===== src/rtl/unified_mem_ctrl.sv =====
// Purpose: shares one single-ported, fixed-latency unified memory between the fetch and data ports.
// Latency: request seen in IDLE at cycle 0 -> m_en at cycle 1 -> m_rdata captured at 1+LAT -> ack at 2+LAT.
// Backpressure: requesters hold req until their one-cycle ack; one access per LAT+3 cycles, stall = req & ~ack.
//
// Ports:
//   clk, rst                    : rising-edge clock, asynchronous active-low reset
//   if_req/if_addr              : fetch request (level) and byte address
//   if_ack/if_rdata/if_stall    : fetch ack pulse, fetched word, PC freeze
//   d_req/d_we/d_addr/d_wdata   : data request (level), store flag, byte address, store data
//   d_ack/d_rdata/d_stall       : data ack pulse, load data, pipeline freeze
//   m_en/m_we/m_addr/m_wdata    : memory strobe (one cycle per access), write enable, word address, write data
//   m_rdata                     : memory read data, valid LAT cycles after m_en
//
// Build option: define UNIFIED_MEM_CTRL_RR_EN for round-robin arbitration; otherwise data wins over fetch.
module unified_mem_ctrl #(
  parameter int AW  = 32,
  parameter int DW  = 32,
  parameter int LAT = 2
) (
  input  logic          clk,
  input  logic          rst,
  input  logic          if_req,
  input  logic [AW-1:0] if_addr,
  output logic          if_ack,
  output logic [DW-1:0] if_rdata,
  output logic          if_stall,
  input  logic          d_req,
  input  logic          d_we,
  input  logic [AW-1:0] d_addr,
  input  logic [DW-1:0] d_wdata,
  output logic          d_ack,
  output logic [DW-1:0] d_rdata,
  output logic          d_stall,
  output logic          m_en,
  output logic          m_we,
  output logic [AW-3:0] m_addr,
  output logic [DW-1:0] m_wdata,
  input  logic [DW-1:0] m_rdata
);

  typedef enum logic [1:0] {IDLE, ISSUE, WAIT, RESP} state_t;

  state_t     state;
  logic [3:0] cnt;
  logic       win_d;   // latched winner: 1 = data port, 0 = fetch port
  logic       win_we;  // latched store flag of the winner
  logic       grant_d; // data port wins if a request is taken this cycle

  // Byte-offset bits are dropped by design.
  logic unused_addr_lsb;
  assign unused_addr_lsb = ^{if_addr[1:0], d_addr[1:0]};

  assign if_stall = if_req & ~if_ack;
  assign d_stall  = d_req & ~d_ack;

`ifdef UNIFIED_MEM_CTRL_RR_EN
  logic rr_ptr; // 0 = fetch has priority on a collision, 1 = data

  assign grant_d = d_req & (~if_req | rr_ptr);

  // The pointer moves to the served port whenever the port it named was not
  // the one served, so it only changes after an access by the other side.
  always_ff @(posedge clk or negedge rst) begin
    if (!rst) begin
      rr_ptr <= 1'b0;
    end else if (state == RESP && win_d != rr_ptr) begin
      rr_ptr <= ~rr_ptr;
    end
  end
`else
  assign grant_d = d_req;
`endif

  always_ff @(posedge clk or negedge rst) begin
    if (!rst) begin
      state    <= IDLE;
      cnt      <= 4'd0;
      win_d    <= 1'b0;
      win_we   <= 1'b0;
      m_en     <= 1'b0;
      m_we     <= 1'b0;
      m_addr   <= '0;
      m_wdata  <= '0;
      if_ack   <= 1'b0;
      d_ack    <= 1'b0;
      if_rdata <= '0;
      d_rdata  <= '0;
    end else begin
      case (state)
        IDLE: begin
          if (if_req || d_req) begin
            // Winner fields are frozen here until the access retires.
            state  <= ISSUE;
            m_en   <= 1'b1;
            win_d  <= grant_d;
            win_we <= grant_d & d_we;
            m_we   <= grant_d & d_we;
            m_addr <= grant_d ? d_addr[AW-1:2] : if_addr[AW-1:2];
            if (grant_d) m_wdata <= d_wdata;
          end
        end
        ISSUE: begin
          m_en  <= 1'b0;
          m_we  <= 1'b0;
          cnt   <= 4'(LAT);
          state <= WAIT;
        end
        WAIT: begin
          cnt <= cnt - 4'd1;
          // cnt == 1 marks the cycle in which m_rdata is valid.
          if (cnt == 4'd1) begin
            if (!win_we) begin
              if (win_d) d_rdata  <= m_rdata;
              else       if_rdata <= m_rdata;
            end
            d_ack  <= win_d;
            if_ack <= ~win_d;
            state  <= RESP;
          end
        end
        RESP: begin
          d_ack  <= 1'b0;
          if_ack <= 1'b0;
          state  <= IDLE;
        end
        default: state <= IDLE;
      endcase
    end
  end

endmodule


===== config.mk =====
export PLATFORM = ihp-sg13g2
export DESIGN_NAME = unified_mem_ctrl
export DESIGN_NICKNAME = d
export VERILOG_FILES = /design/src/rtl/unified_mem_ctrl.sv
export SDC_FILE = /design/constraint.sdc
export NUM_CORES = 1
export LEC_CHECK = 0
export ABC_CLOCK_PERIOD_IN_PS = 1000
export BUFFER_PORTS_ARGS = -buffer_cell sg13g2_buf_2
export CORE_MARGIN = 24
export CORE_UTILIZATION = 44
export CTS_CLUSTER_SIZE = 4
export DETAILED_ROUTE_END_ITERATION = 6
export GPL_TIMING_DRIVEN = 0
export MAX_ROUTING_LAYER = Metal4
export PLACE_DENSITY = 0.78
export SYNTH_ARGS = -nofsm -noshare
export SYNTH_HDL_FRONTEND = slang
export SYNTH_SLANG_ARGS = --single-unit

===== constraint.sdc =====
create_clock -name clk -period 1 [get_ports clk]
set_input_delay 0.15 -clock clk [delete_from_list [all_inputs] [get_ports clk]]
set_output_delay 0.15 -clock clk [all_outputs]
set_load 0.1 [all_outputs]

==> impl_metrics.yaml <==
critical_path:
  r2r_cells: 6
  reg2reg_to: "if_rdata[13]"
  critical_path_class: "reg2reg"
  start_kind: "flip-flop"
  cp-endpoint: "if_rdata[13]"
  crit_path_end_kind: "flip-flop"
  r2r-start: "state[1]"
  path_max_fanout: 8
  startpoint: "state[1]"
  cp.arrival_ns: 1.27
  required_ns: 1.24
  r2r_setup_slack_ns: -0.03
detailed_routing:
  viasPerCell: 5.60
  wl_per_cell_um: 35.3
  routed_wl_um: 29300
  dr.first_iter.drc_count: 207
  wl_metal2_um: 16600
  wl_metal3_um: 12300
  num_vias: 4637
  postRouteAntennaNets: 0
  wl_metal4_um: 394
  drc: 0
  dr.pass1.iters: 4
layout:
  seqCellArea_um2: 6770
  antenna_cells: 0
  area_growth_pct: 56.5
  final_cell_mix: "buf_2 (261), mux2_1 (156), dfrbpq_1 (131), dlygate4sd3_1 (65), buf_8 (52)"
  final_common_cell: "buf_2"
  nFillCells: 907
  nNetsFinal: 952
  drive_gt1_share_pct: 43.8
  multi_input_area_um2: 3380
synthesis:
  synth.avg_cell_area_um2: 27.9
  synth_cells: 378
  synth-xor-area-share_pct: 0.138
  synth.mux.area_fraction_pct: 26.9
  yosysUniqueCellTypes: 26
  synth_compound_area_share_pct: 1.33
  ys_ff_latch: 138
  synth-seq-area-share_pct: 64.2
  synth-simple-area-share_pct: 3.55
  synth_nets: 511
  syn_area_um2: 10500
  synth_comb_area_leader: "multiplexers"
  yosysWarningCount: 1
sta:
  fin_crit_ns: 1.03
  drv_slew: 0
  slew_headroom_pct: 89.4
  fin_ws_ns: -0.0297
  hold_viol_final: 0
  tightest_slew_ns: 0.267
  grt_setup_unrepaired: "true"
  drv_fanout: 1
  period_share_pct: 103
  setup_viol_count_final: 32
  fmax_mhz: 971
  clock_skew_ns: 0.00543
placed_design:
  gp_congestion: 0.756
  port-buffer-count: 259
  place_ws_ns: -0.291
  dpl.hpwl_um: 21000
clock_network:
  root_buffer: "buf_8"
  htree_levels: 5
  cts_buffers: 49
  clk_pin_slew_ns: 0.03
  cts_buffer_depth: 3
  cts_tree: "built"
  cts_sinks: 138
  clk_latency_ns: 0.37
grt:
  grt_overflow: 0
  grt_pass1_wl_um: 42000
  grt_usage_pct: 12.8
  grt_max_degree: 17
  antenna_found_initial: 0
  grt_pass1_vias: 5116
die:
  initial_core_util_pct: 45.1
  core-area_um2: 23400
  num_io_pins: 265
  tapCellCount: 0
  die-area_um2: 41100
  die_h_um: 203
  die_w_um: 203
  rows: 40
flow_run:
  cap_violations: 0
power:
  p_leak_nw: 621
  power_density_nw_per_um2: 2100
  power_mw: 34.6
  max-vdd-ir-drop_v: 0.0138
worst_hold_path:
  hp-start: "d_addr[23]"
  hold_path.class: "in2reg"
  hold_path_depth: 3
status:
  violations: "max-fanout violations, negative setup slack"
  outcome: "finished with violations"
[per-stage QoR]
step | cell area (um^2) | hold slack [ns] | cells | TNS, ns | utilization, %
2_1_floorplan | 10500 | 0.247 | 378 | 0 | -
3_3_place_gp | 12900 | 0.291 | 637 | -129.97 | 55.2
3_5_place_dp | 13200 | 0.294 | 679 | -26.27 | 56.5
4_1_cts | 16300 | 0.0464 | 824 | -0.00834 | 69.6
5_1_grt | 16500 | 0.0439 | 828 | -3.29 | 70.5
6_report | 16500 | 0.0617 | 828 | -0.307 | 70.5
[state kept, by name (all words and copies together), names as in the netlist]
name	cells
d_ack	1
if_rdata	32
win_d	1
cnt	4
m_we	1
m_en	1
d_rdata	32
if_ack	1
win_we	1
m_wdata	32
m_addr	30
state	2
[logic make-up (layout without fill, tap and decap cells)]
kind of cell	Yosys count	count (layout)
mux	156	156
flops	138	138
simple gates	40	40
buf+inv	29	479
compound gates	14	14
xor+xnor	1	1
[final cells by class]
type	instances	area share, %
Timing Repair Buffer	391	26.4
Multi-Input combinational cell	211	20.5
Clock inverter	10	0.330
Clock buffer	50	9.17
Sequential cell	138	41.1
Buffer	22	2.26
Inverter	6	0.198
[layer usage]
metal / track usage, % / share of wire (%) / vias up
Metal1: - / - / 2354
Metal2: 24.0 / 57 / 2209
Metal3: 14.2 / 42 / 74
Metal4: 0 / 1.3 / 0
Metal5: - / 0 / -
[timing repair]
item	CTS	global route
setup endpoints to repair	111	98
setup buffers	21	5
hold buffers	65	0
hold endpoints to repair	95	0
gates resized for setup	50	22
pin swaps	3	2
[report_power, final]
| group | total, mW | internal (mW) | switching (mW) |
|---|---|---|---|
| combinational | 15.5 | 4.14 | 11.4 |
| clock | 6.80 | 4.78 | 2.02 |
| sequential | 12.3 | 11.3 | 1.03 |
| total | 34.6 | 20.2 | 14.4 |
[Yosys cell counts]
master    number  area, um^2
a21o_1         2        25.4
a21oi_1        2        18.1
a22oi_1        3        32.5
and3_1         1        12.7
and4_1         1        14.5
buf_1          5        36.3
buf_2          2        18.1
buf_4          6        87.1
buf_8         10         236
dfrbpq_1     138        6760
inv_1          6        32.7
mux2_1       156        2830
nand2_1        6        43.5
nand2b_1       3        27.2
nand3_1        4        36.3
nand3b_1       1        12.7
nand4_1        2        21.8
nor2_1         6        43.5
nor2b_1        8        72.6
nor2b_2        1        12.7
nor3_1         1        9.07
nor4_1         1        10.9
o21ai_1        7        63.5
or2_1          3        27.2
or4_1          2        29.0
xor2_1         1        14.5
[worst max-delay path: stages (launching register included)]
cell and delay, ns:
dfrbpq_2 0.20, nor2b_2 0.13, nand4_1 0.13, buf_4 0.13, buf_8 0.09, buf_16 0.08, mux2_1 0.14
[worst min-delay path by stage]
| stage | to |
|---|---|
| 6_report | m_addr[21] |
| 5_1_grt | m_addr[6] |
| 4_1_cts | m_addr[27] |
| 3_5_place_dp | m_en |
| 3_3_place_gp | m_en |
| 2_1_floorplan | cnt[0] |
(Power assumes the default switching activity.)
